### src/rtl/uart_pkg.sv
// uart_pkg
// Shared definitions for the UART receiver slice.
//   rx_state_t  : receiver FSM state encoding
//   PARITY_*    : parity-mode constants for the PARITY parameter
//   cnt_width() : counter width needed to hold 0..max_count-1
package uart_pkg;

  typedef enum logic [2:0] {
    ST_IDLE,
    ST_START,
    ST_DATA,
    ST_PARITY,
    ST_STOP,
    ST_WAIT_IDLE
  } rx_state_t;

  localparam int PARITY_NONE = 0;
  localparam int PARITY_EVEN = 1;
  localparam int PARITY_ODD  = 2;

  // Width of a counter that counts 0..max_count-1; never narrower than 1 bit.
  function automatic int cnt_width(input int max_count);
    return (max_count > 1) ? $clog2(max_count) : 1;
  endfunction

endpackage

### src/rtl/uart_baud_tick.sv
// uart_baud_tick
// Oversample tick generator: pulses tick for one cycle every DIV clk cycles.
// Ports:
//   clk     : clock
//   rst     : synchronous active-high reset
//   restart : forces the divider back to 0 so the first tick lands DIV cycles later
//   tick    : one-cycle oversample strobe
module uart_baud_tick
  import uart_pkg::*;
#(
  parameter int DIV = 27
) (
  input  logic clk,
  input  logic rst,
  input  logic restart,
  output logic tick
);

  localparam int             CNT_W = cnt_width(DIV);
  localparam logic [CNT_W-1:0] LAST = CNT_W'(DIV - 1);

  logic [CNT_W-1:0] cnt;

  always_ff @(posedge clk) begin
    if (rst || restart) begin
      cnt <= '0;
    end else if (cnt == LAST) begin
      cnt <= '0;
    end else begin
      cnt <= cnt + 1'b1;
    end
  end

  assign tick = (cnt == LAST);

endmodule

### src/rtl/uart_rx_param.sv
// uart_rx_param
// Parameterised UART receiver with oversampled mid-bit sampling, optional
// parity, 1 or 2 checked stop bits, break recovery and a valid/ready output.
// Ports:
//   clk        : sole clock
//   rst        : synchronous active-high reset
//   rxd        : asynchronous serial line, idle high, LSB first
//   rx_ready   : consumer accepts the held word
//   rx_data    : received word (keeps its value after the handshake)
//   rx_valid   : rx_data and flags valid, held until rx_valid && rx_ready
//   parity_err : parity mismatch on the held word
//   frame_err  : a stop bit sampled low on the held word
//   overrun    : one-cycle pulse when a completed frame is dropped
module uart_rx_param
  import uart_pkg::*;
#(
  parameter int DIV       = 27,
  parameter int OVS       = 16,
  parameter int DATA_BITS = 8,
  parameter int PARITY    = 0,
  parameter int STOP_BITS = 1
) (
  input  logic                 clk,
  input  logic                 rst,
  input  logic                 rxd,
  input  logic                 rx_ready,
  output logic [DATA_BITS-1:0] rx_data,
  output logic                 rx_valid,
  output logic                 parity_err,
  output logic                 frame_err,
  output logic                 overrun
);

  localparam int               OVS_W     = cnt_width(OVS);
  localparam int               BIT_W     = cnt_width(DATA_BITS);
  localparam logic [OVS_W-1:0] OVS_LAST  = OVS_W'(OVS - 1);
  localparam logic [OVS_W-1:0] OVS_MID   = OVS_W'(OVS / 2 - 1);
  localparam logic [BIT_W-1:0] DATA_LAST = BIT_W'(DATA_BITS - 1);
  localparam logic [BIT_W-1:0] STOP_LAST = BIT_W'(STOP_BITS - 1);

  logic [1:0]           sync_q;
  logic                 rxs;
  logic                 tick;
  logic                 restart;
  logic                 bit_sample;
  logic                 stop_bad_now;
  rx_state_t            state;
  logic [OVS_W-1:0]     ovs_cnt;
  logic [BIT_W-1:0]     bit_cnt;
  logic [DATA_BITS-1:0] shreg;
  logic                 par_bad;
  logic                 stop_bad;

  // Two-flop synchronizer; resets to the idle-high level so reset never
  // looks like a start bit.
  // NOTE: clocked state always uses non-blocking assignments so every flop
  // samples the pre-edge value of the others, matching real hardware.
  always_ff @(posedge clk) begin
    if (rst) begin
      sync_q <= 2'b11;
    end else begin
      sync_q <= {sync_q[0], rxd};
    end
  end

  assign rxs = sync_q[1];

  // The divider is realigned to the falling edge of the start bit so that
  // samples land at the middle of each bit.
  assign restart = (state == ST_IDLE) && !rxs;

  uart_baud_tick #(
    .DIV(DIV)
  ) u_baud_tick (
    .clk    (clk),
    .rst    (rst),
    .restart(restart),
    .tick   (tick)
  );

  // Full-bit sample point: OVS ticks after the previous sample.
  assign bit_sample   = tick && (ovs_cnt == OVS_LAST);
  assign stop_bad_now = stop_bad || !rxs;

  // NOTE: the shift register is deliberately left without reset: every bit is
  // overwritten by the data samples before the word can be loaded to rx_data.
  always_ff @(posedge clk) begin
    if (state == ST_DATA && bit_sample) begin
      shreg <= {rxs, shreg[DATA_BITS-1:1]};
    end
  end

  always_ff @(posedge clk) begin
    if (rst) begin
      state      <= ST_IDLE;
      ovs_cnt    <= '0;
      bit_cnt    <= '0;
      par_bad    <= 1'b0;
      stop_bad   <= 1'b0;
      rx_data    <= '0;
      rx_valid   <= 1'b0;
      parity_err <= 1'b0;
      frame_err  <= 1'b0;
      overrun    <= 1'b0;
    end else begin
      overrun <= 1'b0;

      // Handshake clears the word; a frame completing in the same cycle
      // overrides this below, so the new word loads without an overrun.
      if (rx_valid && rx_ready) begin
        rx_valid   <= 1'b0;
        parity_err <= 1'b0;
        frame_err  <= 1'b0;
      end

      case (state)
        ST_IDLE: begin
          ovs_cnt  <= '0;
          bit_cnt  <= '0;
          par_bad  <= 1'b0;
          stop_bad <= 1'b0;
          if (!rxs) begin
            state <= ST_START;
          end
        end

        // Confirm the start bit at its midpoint; a high sample is a glitch.
        ST_START: begin
          if (tick) begin
            if (ovs_cnt == OVS_MID) begin
              ovs_cnt <= '0;
              state   <= rxs ? ST_IDLE : ST_DATA;
            end else begin
              ovs_cnt <= ovs_cnt + 1'b1;
            end
          end
        end

        ST_DATA: begin
          if (tick) begin
            if (bit_sample) begin
              ovs_cnt <= '0;
              if (bit_cnt == DATA_LAST) begin
                bit_cnt <= '0;
                state   <= (PARITY != PARITY_NONE) ? ST_PARITY : ST_STOP;
              end else begin
                bit_cnt <= bit_cnt + 1'b1;
              end
            end else begin
              ovs_cnt <= ovs_cnt + 1'b1;
            end
          end
        end

        // XOR of data and parity bit is 0 for even mode, 1 for odd mode.
        ST_PARITY: begin
          if (tick) begin
            if (bit_sample) begin
              ovs_cnt <= '0;
              par_bad <= (^shreg ^ rxs) ^ (PARITY == PARITY_ODD);
              state   <= ST_STOP;
            end else begin
              ovs_cnt <= ovs_cnt + 1'b1;
            end
          end
        end

        ST_STOP: begin
          if (tick) begin
            if (bit_sample) begin
              ovs_cnt <= '0;
              if (bit_cnt == STOP_LAST) begin
                bit_cnt <= '0;
                state   <= stop_bad_now ? ST_WAIT_IDLE : ST_IDLE;
                if (!rx_valid || rx_ready) begin
                  rx_data    <= shreg;
                  rx_valid   <= 1'b1;
                  parity_err <= par_bad;
                  frame_err  <= stop_bad_now;
                end else begin
                  overrun <= 1'b1;
                end
              end else begin
                bit_cnt  <= bit_cnt + 1'b1;
                stop_bad <= stop_bad_now;
              end
            end else begin
              ovs_cnt <= ovs_cnt + 1'b1;
            end
          end
        end

        // Break recovery: wait for OVS consecutive high ticks; any low level
        // restarts the count so a held-low line never re-triggers a frame.
        ST_WAIT_IDLE: begin
          if (!rxs) begin
            ovs_cnt <= '0;
          end else if (tick) begin
            if (ovs_cnt == OVS_LAST) begin
              ovs_cnt <= '0;
              state   <= ST_IDLE;
            end else begin
              ovs_cnt <= ovs_cnt + 1'b1;
            end
          end
        end

        default: state <= ST_IDLE;
      endcase
    end
  end

endmodule

### config.mk
export PLATFORM = asap7
export DESIGN_NAME = uart_rx_param
export DESIGN_NICKNAME = d
export VERILOG_FILES = /design/src/rtl/uart_pkg.sv /design/src/rtl/uart_baud_tick.sv /design/src/rtl/uart_rx_param.sv
export SDC_FILE = /design/constraint.sdc
export NUM_CORES = 1
export LEC_CHECK = 0
export BUFFER_PORTS_ARGS = -buffer_cell BUFx4_ASAP7_75t_R
export CORE_UTILIZATION = 45
export CORNER = WC
export DETAILED_ROUTE_END_ITERATION = 8
export GPL_TIMING_DRIVEN = 0
export PLACE_DENSITY = 0.76
export SYNTH_ARGS = -nofsm -noshare
export SYNTH_HDL_FRONTEND = slang
export SYNTH_HIERARCHICAL = 1
export SYNTH_MINIMUM_KEEP_SIZE = 0
export SYNTH_SLANG_ARGS = --single-unit
### constraint.sdc
# times in ps, capacitances in fF
create_clock -name clk -period 870 [get_ports clk]
set_clock_uncertainty 20 [all_clocks]
set_input_delay 87 -clock clk [delete_from_list [all_inputs] [get_ports clk]]
set_output_delay 87 -clock clk [all_outputs]
set_load 2 [all_outputs]
==> impl_metrics.py, run 1 <==
metrics = {
    "grt": {
        "grt_pass1_wl_um": 878,
        "overflow": 0,
        "grtUsageTotal_pct": 6.02,
        "grt_max_degree": 13,
        "grt_pass1_vias": 1992,
    },
    "worst_hold_path": {
        "hold_class": "in2reg",
        "hp-start": "rst",
    },
    "die": {
        "pin_count": 16,
        "die_w_um": 10.6,
        "rows": 31,
        "die_h_um": 10.6,
        "dieArea_um2": 112,
        "start_util_pct": 46.4,
        "core_um2": 71.4,
    },
    "clocking": {
        "cts_root_buffer": "BUFx2",
        "cts_tree": "done",
        "clock_latency_ps": 80,
        "ctsHoldBuffers": 0,
        "clock-sinks": 39,
        "clockBufferDepth": 2,
        "cts_max_level": 2,
        "cts_repair_resize_count": 0,
        "cts_buffers": 5,
        "path_clk_slew_ps": 57,
        "post-cts-setup-buffers": 0,
    },
    "final_layout": {
        "drive_above_1_share_pct": 38.9,
        "area_delta_synth_final_pct": 11.8,
        "fin_nets": 283,
        "diodes": 0,
    },
    "route": {
        "drt-initial-drc-count": 35,
        "viasPerCell": 6.55,
        "drc": 0,
        "ant_nets": 0,
        "dr.pass1.iters": 4,
        "vias": 2239,
        "wire_per_inst_um": 1.50,
        "routed_wl_um": 514,
    },
    "power_and_ir_drop": {
        "p_per_area_mw_per_mm2": 3020,
        "p_leak_nw": 522,
        "ir_drop_mv": 0.884,
        "finalPower_mw": 0.112,
    },
    "placed_design": {
        "dpl.hpwl_um": 382,
        "portBuffers": 15,
        "place.gp.congestion": 0.532,
    },
    "timing": {
        "rsz0062_at_grt": "no",
        "final-setup-viol-count": 0,
        "fmax_ghz": 1.73,
        "slew_headroom_pct": 56.6,
        "hold_viol": 0,
        "worst_slew_pin_slew_ps": 139,
        "layout_min_cycle_time_ps": 579,
        "hold_ws_ps": 6.33,
        "fin_crit_sh_pct": 66.5,
        "setup_tns_ps": 0,
        "slew_viol_final": 0,
    },
    "logic_synthesis": {
        "synth_area_per_cell_um2": 0.129,
        "synth_top_area_share_pct": 34.3,
        "yosysUniqueCellTypes": 41,
        "ys_warn_count": 33,
        "synth_nets": 261,
        "ys.flop_type": "DFFHQNx1",
        "async_reset_ff_share_pct": 0,
        "synth.largest_area_cell": "DFFHQNx1",
        "syn_inst": 257,
        "synth.area.top_cells": "DFFHQNx1, NAND2x1, OA21x2",
        "ys_ff_latch": 39,
        "synth_seq_area_share_pct": 34.3,
        "synth.cell_area_um2": 33.2,
    },
    "critical_path": {
        "crit_start": "u_baud_tick/cnt[1]$_SDFF_PP0_",
        "criticalPathCategory": "reg2reg",
        "reg2reg_from": "u_baud_tick/cnt[1]$_SDFF_PP0_",
        "arrival_ps": 623,
        "crit_path_start_kind": "flop",
        "cp.required_ps": 915,
        "worstPathMaxFanout": 8,
        "endpoint_kind": "flop",
    },
    "flow_run": {
        "maxCapViolCount": 0,
    },
    "status": {
        "status": "finished clean",
    },
}
-- placed cells by master (no fill, tap or decap), types with 2 or more instances in the layout --
cell type,instances
DFFHQNx1,39
INVx1,31
BUFx2,21
NAND2x1,19
OA21x2,15
BUFx4,15
OR3x1,12
OA211x2,12
AOI21x1,12
NOR2x1,11
AND3x1,11
AND4x1,9
AO21x1,6
OR2x2,6
AND2x2,6
XNOR2x2,6
BUFx6f,4
XOR2x2,4
AOI211x1,4
AO22x1,3
AND5x1,3
OR4x2,3
AND2x4,3
NAND3x1,2
BUFx3,2
OR4x1,2
OAI21x1,2
INVx3,2
-- flip-flops by register name, summed over array words and instances, names as in the netlist, 2 cells and up --
register and count:
shreg 8, state 3, sync_q 2, ovs_cnt 4
u_baud_tick/cnt 5, bit_cnt 3, rx_data 8
-- metal layers --
layer,wire [um],vias to the layer above,global-route usage (%),part of all wire [%]
M3,244,95,11.4,47
M1,-,917,-,-
M2,224,1210,13.9,44
M6,0,0,0,0
M4,30,17,1.83,5.8
M7,0,-,0,0
M5,14,0,2.13,2.7
-- logic make-up (layout without fill, tap and decap cells) --
family,after synthesis,count (layout),share of synthesized area [%]
flip-flops,39,39,34.3
buffers and inverters,55,78,10.9
XOR/XNOR,10,10,4.84
AO/OA/AOI/OAI,61,61,22.6
AND/OR/NAND/NOR,92,92,27.4
-- stage by stage --
step / instance area [um^2] / util, % / std cells / setup WS [ps]
finish: 37.1 / 51.9 / 342 / 291
global route: 37.1 / 51.9 / 342 / 281
CTS: 37.1 / 51.9 / 342 / 292
detailed placement: 36.5 / 51.1 / 334 / 301
global placement: 36.5 / 51.1 / 334 / 304
floorplan: 33.2 / - / 257 / 328
-- worst paths after layout --
| path | endpoint | slack [ps] | depth (start not counted) |
|---|---|---|---|
| max reg2reg | rx_data[7]$_SDFFE_PP0P_ | 291 | 10 |
| max | rx_data[7]$_SDFFE_PP0P_ | 291 | 10 |
| min reg2reg | sync_q[1]$_SDFF_PP1_ | 48 | 1 |
| min | u_baud_tick/cnt[4]$_SDFF_PP0_ | 6 | 2 |
-- worst max-delay path, cell delays in order (launching register included) --
cell and delay, ps:
DFFHQNx1 123, NOR2x2 24, AND4x1 53, BUFx6f 30, BUFx5 37, INVx1 23, OR3x1 65, OR5x1 95
NAND2x1 23, OA211x2 43, BUFx6f 23
-- report_power, final --
part / leakage [nW] / switching [mW] / internal, mW
Sequential: 106 / 0.00196 / 0.0452
Combinational: 408 / 0.0263 / 0.0178
Clock: 7.78 / 0.0139 / 0.00628
Total: 522 / 0.0422 / 0.0693
-- synthesized netlist by cell type, types with 3 or more instances --
cell type  instances
DFFHQNx1          39
INVx1             31
NAND2x1           19
BUFx2             15
OA21x2            15
AOI21x1           12
OA211x2           12
OR3x1             12
AND3x1            11
NOR2x1            11
AND4x1             9
AND2x2             6
AO21x1             6
OR2x2              6
XNOR2x2            6
AOI211x1           4
BUFx6f             4
XOR2x2             4
AND2x4             3
AND5x1             3
AO22x1             3
OR4x2              3
-- cell type report --
cell class | instances | area, um^2
inverters | 31 | 1.36
well taps | 62 | 1.81
multi-input cells | 163 | 18.2
fillers | 391 | 34.3
plain buffers | 24 | 2.26
repair buffers | 15 | 1.53
flip-flops and latches | 39 | 11.4
clock inverters | 2 | 0.146
clock buffers | 6 | 0.437
Power figures use the tool's default switching activity.
==> inputs of run 2 (changes only) <==
==> constraint.sdc (replaced) <==
# times in ps, capacitances in fF
create_clock -name clk -period 580 [get_ports clk]
set_clock_uncertainty 20 [all_clocks]
set_input_delay 58 -clock clk [delete_from_list [all_inputs] [get_ports clk]]
set_output_delay 58 -clock clk [all_outputs]
set_load 2 [all_outputs]
==> impl_metrics.py, run 2 (same netlist as run 1, synthesis figures left out) <==
metrics = {
    "route": {
        "ant_nets": 0,
        "vias": 2252,
        "dr.pass1.iters": 2,
        "viasPerCell": 6.49,
        "routed_wl_um": 516,
        "drt-initial-drc-count": 41,
        "wire_per_inst_um": 1.49,
        "drc": 0,
    },
    "final_layout": {
        "nFillCells": 394,
        "drive_above_1_share_pct": 40.0,
        "largestRegisters": "rx_data (8), shreg (8), u_baud_tick/cnt (5)",
        "fin_nets": 288,
        "diodes": 0,
        "final_common_cell": "DFFHQNx1",
        "area_delta_synth_final_pct": 12.9,
        "final_cell_mix": "DFFHQNx1, INVx1, BUFx2, NAND2x1",
    },
    "worst_hold_path": {
        "hold_class": "in2reg",
        "hp-start": "rx_ready",
    },
    "power_and_ir_drop": {
        "p_clk_share_pct": 17.9,
        "p_sw_mw": 0.0634,
        "p_leak_nw": 527,
        "p_int_mw": 0.105,
        "p_per_area_mw_per_mm2": 4500,
        "power_frac_comb_pct": 40.2,
        "ir_drop_mv": 1.33,
        "swShare_pct": 37.6,
        "seqPwrFrac_pct": 41.9,
    },
    "timing": {
        "final-setup-viol-count": 0,
        "setup_slack_ps": 14.1,
        "rsz0062_at_grt": "no",
        "fmax_ghz": 1.77,
        "slew_viol_final": 0,
        "layout_min_cycle_time_ps": 566,
        "setup_tns_ps": 0,
        "hold_viol": 0,
        "fin_crit_sh_pct": 97.6,
        "slew_headroom_pct": 56.5,
        "worst_slew_pin_slew_ps": 139,
    },
    "die": {
        "start_util_pct": 46.4,
        "rows": 31,
        "die_h_um": 10.6,
        "dieArea_um2": 112,
        "pin_count": 16,
        "die_w_um": 10.6,
        "core_um2": 71.4,
    },
    "critical_path": {
        "criticalPathCategory": "reg2reg",
        "crit_path_start_kind": "flop",
        "slowest_stage": "DFFHQNx1",
        "crit_start": "u_baud_tick/cnt[3]$_SDFF_PP0_",
        "crit_chain": "NOR2x2 -> AND4x1 -> BUFx6f -> BUFx5 -> INVx1 -> OR3x1 -> OR5x1 -> NAND2x1 -> OA211x2 -> BUFx6f",
        "endpoint_kind": "flop",
        "cp.required_ps": 624,
        "crit_top_cell": "BUFx6f",
        "reg2reg_from": "u_baud_tick/cnt[3]$_SDFF_PP0_",
        "worstPathMaxFanout": 8,
        "critPathMaxStageDelay_ps": 111,
        "arrival_ps": 610,
    },
    "clocking": {
        "cts_tree": "done",
        "cts_buffers": 5,
        "cts_max_level": 2,
        "cts_root_buffer": "BUFx2",
        "clockBufferDepth": 2,
        "path_clk_slew_ps": 56,
        "clock-sinks": 39,
        "clock_latency_ps": 80,
        "cts_repair_resize_count": 0,
    },
    "placed_design": {
        "dpl.hpwl_um": 382,
        "portBuffers": 15,
        "post-place-ws_ps": 11.2,
        "place.gp.congestion": 0.532,
    },
    "grt": {
        "grt_max_degree": 13,
        "grtUsageTotal_pct": 6.02,
        "grt_pass1_vias": 2003,
        "overflow": 0,
        "grt_pass1_wl_um": 878,
    },
    "flow_run": {
        "maxCapViolCount": 0,
    },
    "status": {
        "status": "finished clean",
    },
}
-- run 2: cell count changes in the layout (fill, tap and decap cells not counted) --
| cell | change |
|---|---|
| BUFx2 | +5 |
-- run 2: path summary, 6_finish.rpt --
kind	cells after the start	slack (ps)	endpoint
min	3	11	overrun$_SDFF_PP0_
max reg2reg	10	14	rx_data[7]$_SDFFE_PP0P_
max	10	14	rx_data[7]$_SDFFE_PP0P_
min reg2reg	1	48	sync_q[1]$_SDFF_PP1_
-- run 2: layer usage --
metal / wire, um / share of wire (%) / vias to the layer above / GRT usage (%)
M1: - / - / 927 / -
M4: 29 / 5.6 / 15 / 1.90
M2: 227 / 44 / 1236 / 13.9
M6: 0 / 0 / 0 / 0
M3: 245 / 47 / 74 / 11.4
M5: 13 / 2.5 / 0 / 2.13
M7: 0 / 0 / - / 0
-- run 2: per-stage QoR --
step           hold slack [ps]  util (%)  instances  power, mW  cell area, um^2
2_1_floorplan             31.8         -        257      0.132             33.2
3_3_place_gp              47.5      51.1        334      0.139             36.5
3_5_place_dp              49.1      51.1        334      0.140             36.5
4_1_cts                   8.13      52.2        345      0.169             37.3
5_1_grt                   5.78      52.4        347      0.175             37.4
6_report                  11.1      52.4        347      0.168             37.4
-- run 2: layout make-up --
cell class / count / area (um^2) / share of cell area, %
repair buffers: 20 / 1.90 / 5.06
multi-input cells: 163 / 18.2 / 48.5
clock inverters: 2 / 0.146 / 0.389
clock buffers: 6 / 0.437 / 1.17
inverters: 31 / 1.36 / 3.62
well taps: 62 / 1.81 / 4.83
flip-flops and latches: 39 / 11.4 / 30.4
plain buffers: 24 / 2.26 / 6.04
-- run 2: timing repair --
item,in CTS,in global routing
endpoints found under the setup margin,0,2
endpoints found under the hold margin,3,0
setup buffers,0,2
hold buffers,3,0
-- run 2: worst max-delay path: cells and delay by family, from the launching register on --
| kind | cells | cell delay [ps] |
|---|---|---|
| flip-flops | 1 | 111 |
| buffers and inverters | 4 | 113 |
| AO/OA/AOI/OAI | 1 | 43 |
| AND/OR/NAND/NOR | 5 | 260 |
-- run 2: power groups by stage --
stage / clock [mW] / combinational [mW] / sequential, mW
floorplan: 0 / 0.0586 / 0.0732
global placement: 0 / 0.0652 / 0.0735
detailed placement: 0 / 0.0660 / 0.0736
CTS: 0.0311 / 0.0665 / 0.0709
global route: 0.0328 / 0.0709 / 0.0709
finish: 0.0302 / 0.0677 / 0.0706
==> inputs of run 3 (changes only) <==
--- a/config.mk
+++ b/config.mk
@@ -8,6 +8,7 @@
 export BUFFER_PORTS_ARGS = -buffer_cell BUFx4_ASAP7_75t_R
 export CORE_UTILIZATION = 45
 export CORNER = WC
+export CTS_BUF_LIST = BUFx4_ASAP7_75t_R BUFx8_ASAP7_75t_R
 export DETAILED_ROUTE_END_ITERATION = 8
 export GPL_TIMING_DRIVEN = 0
 export PLACE_DENSITY = 0.76
==> impl_metrics.py, run 3 (same netlist as run 1, synthesis figures left out) <==
metrics = {
    "status": {
        "status": "finished clean",
    },
    "clocking": {
        "clock_latency_ps": 80,
        "clockBufferDepth": 2,
        "cts_tree": "done",
        "cts_root_buffer": "BUFx4",
        "cts_repair_resize_count": 0,
        "cts_max_level": 2,
        "path_clk_slew_ps": 35,
        "cts_buffers": 5,
        "clock-sinks": 39,
    },
    "critical_path": {
        "cp.required_ps": 625,
        "cp_top_family": "simple AND/OR/NAND/NOR gates",
        "path_buf_inv": 4,
        "crit_top_cell": "BUFx6f",
        "crit_path_start_kind": "flop",
        "timing.rr.end": "rx_data[7]$_SDFFE_PP0P_",
        "critPathMaxStageDelay_ps": 105,
        "worstPathMaxFanout": 8,
        "r2r_slack_ps": 23,
        "slowest_stage": "DFFHQNx1",
        "crit_chain": "NOR2x2 -> AND4x1 -> BUFx6f -> BUFx5 -> INVx1 -> OR3x1 -> OR5x1 -> NAND2x1 -> OA211x2 -> BUFx6f",
        "arrival_ps": 602,
        "rr_worst_depth": 10,
        "criticalPathCategory": "reg2reg",
        "reg2reg_from": "u_baud_tick/cnt[3]$_SDFF_PP0_",
        "endpoint_kind": "flop",
    },
    "placed_design": {
        "post-place-ws_ps": 11.2,
        "place.gp.congestion": 0.532,
        "portBuffers": 15,
        "dp.cells": 334,
        "dpl.hpwl_um": 382,
    },
    "final_layout": {
        "largestRegisters": "rx_data (8), shreg (8), u_baud_tick/cnt (5)",
        "instances_no_fill": 346,
        "diodes": 0,
        "area_delta_synth_final_pct": 13.2,
        "fin_nets": 287,
        "drive_above_1_share_pct": 39.8,
        "final_cell_mix": "DFFHQNx1, INVx1, BUFx4, BUFx2, NAND2x1",
        "final_common_cell": "DFFHQNx1",
    },
    "route": {
        "wl_m3_um": 243,
        "ant_nets": 0,
        "dr_wl_m4_um": 35,
        "routed_wl_um": 515,
        "dr.pass1.iters": 2,
        "drt-initial-drc-count": 35,
        "wire_per_inst_um": 1.49,
        "vias": 2291,
        "viasPerCell": 6.62,
        "drc": 0,
        "wl_m2_um": 222,
    },
    "worst_hold_path": {
        "hold_class": "in2reg",
        "min_path_cells": 3,
        "hp-start": "rst",
        "holdPathEnd": "u_baud_tick/cnt[4]$_SDFF_PP0_",
    },
    "grt": {
        "grt_pass1_vias": 1994,
        "m3_usage_pct": 11.4,
        "grtUsageTotal_pct": 6.01,
        "m2_usage_pct": 13.8,
        "grt_max_degree": 13,
        "gr-usage-m4_pct": 1.90,
        "busiest_layer": "M2",
        "overflow": 0,
        "grt_pass1_wl_um": 877,
    },
    "die": {
        "pin_count": 16,
        "core_um2": 71.4,
        "die_w_um": 10.6,
        "start_util_pct": 46.4,
        "die_h_um": 10.6,
        "rows": 31,
        "dieArea_um2": 112,
    },
    "timing": {
        "hold_viol": 0,
        "final-setup-viol-count": 0,
        "hold_ws_ps": 5.63,
        "slew_headroom_pct": 55.4,
        "slew_viol_final": 0,
        "worst_slew_pin_slew_ps": 143,
        "fmax_ghz": 1.79,
        "layout_min_cycle_time_ps": 557,
        "fin_crit_sh_pct": 96.1,
        "rsz0062_at_grt": "no",
        "setup_slack_ps": 22.7,
        "setup_tns_ps": 0,
    },
    "power_and_ir_drop": {
        "finalPower_mw": 0.175,
        "p_per_area_mw_per_mm2": 4660,
        "p_leak_nw": 531,
        "ir_drop_mv": 1.51,
    },
    "flow_run": {
        "maxCapViolCount": 0,
    },
}
==> run 3: how the worst max path moves through the flow <==
| stage | start | end | slack (ps) | cells after the start |
|---|---|---|---|---|
| 6_report | u_baud_tick/cnt[3]$_SDFF_PP0_ | rx_data[7]$_SDFFE_PP0P_ | 23 | 10 |
| 5_1_grt | u_baud_tick/cnt[3]$_SDFF_PP0_ | rx_data[7]$_SDFFE_PP0P_ | 10 | 10 |
| 4_1_cts | u_baud_tick/cnt[1]$_SDFF_PP0_ | rx_data[7]$_SDFFE_PP0P_ | 9 | 10 |
| 3_5_place_dp | u_baud_tick/cnt[1]$_SDFF_PP0_ | rx_data[7]$_SDFFE_PP0P_ | 11 | 10 |
| 3_3_place_gp | u_baud_tick/cnt[1]$_SDFF_PP0_ | rx_data[7]$_SDFFE_PP0P_ | 14 | 10 |
| 2_1_floorplan | u_baud_tick/cnt[1]$_SDFF_PP0_ | rx_data[7]$_SDFFE_PP0P_ | 38 | 10 |
==> run 3: layout make-up <==
class / instances / area [um^2]
Buffer: 24 / 2.26
Clock buffer: 6 / 0.612
Clock inverter: 2 / 0.146
Fill cell: 389 / 33.9
Inverter: 31 / 1.36
Multi-Input combinational cell: 163 / 18.2
Sequential cell: 39 / 11.4
Tap cell: 62 / 1.81
Timing Repair Buffer: 19 / 1.82
==> run 3: where the power goes <==
group | internal, mW | switching [mW] | leakage [nW]
Clock | 0.0157 | 0.0208 | 12.0
Sequential | 0.0680 | 0.00271 | 106
Combinational | 0.0273 | 0.0398 | 412
Total | 0.111 | 0.0633 | 531
==> run 3: metrics by stage <==
stage	cell area (um^2)	util [%]
floorplan	33.2	-
global placement	36.5	51.1
detailed placement	36.5	51.1
CTS	37.4	52.4
global route	37.5	52.6
finish	37.5	52.6
==> run 3: repair_timing <==
action                     in CTS  in global routing
setup endpoints to repair       0                  1
hold endpoints to repair        3                  0
hold buffers                    2                  0
setup buffers                   0                  2
==> run 3: tightest hold or removal path, cell delays in order <==
cell,delay (ps)
BUFx2,19
BUFx4,36
AOI211x1,16
==> run 3: layer usage <==
metal  vias to the layer above  share of wire, %
M1                         925                 -
M2                        1252                43
M3                          98                47
M4                          16               6.8
M5                           0               2.7
M6                           0                 0
M7                           -                 0
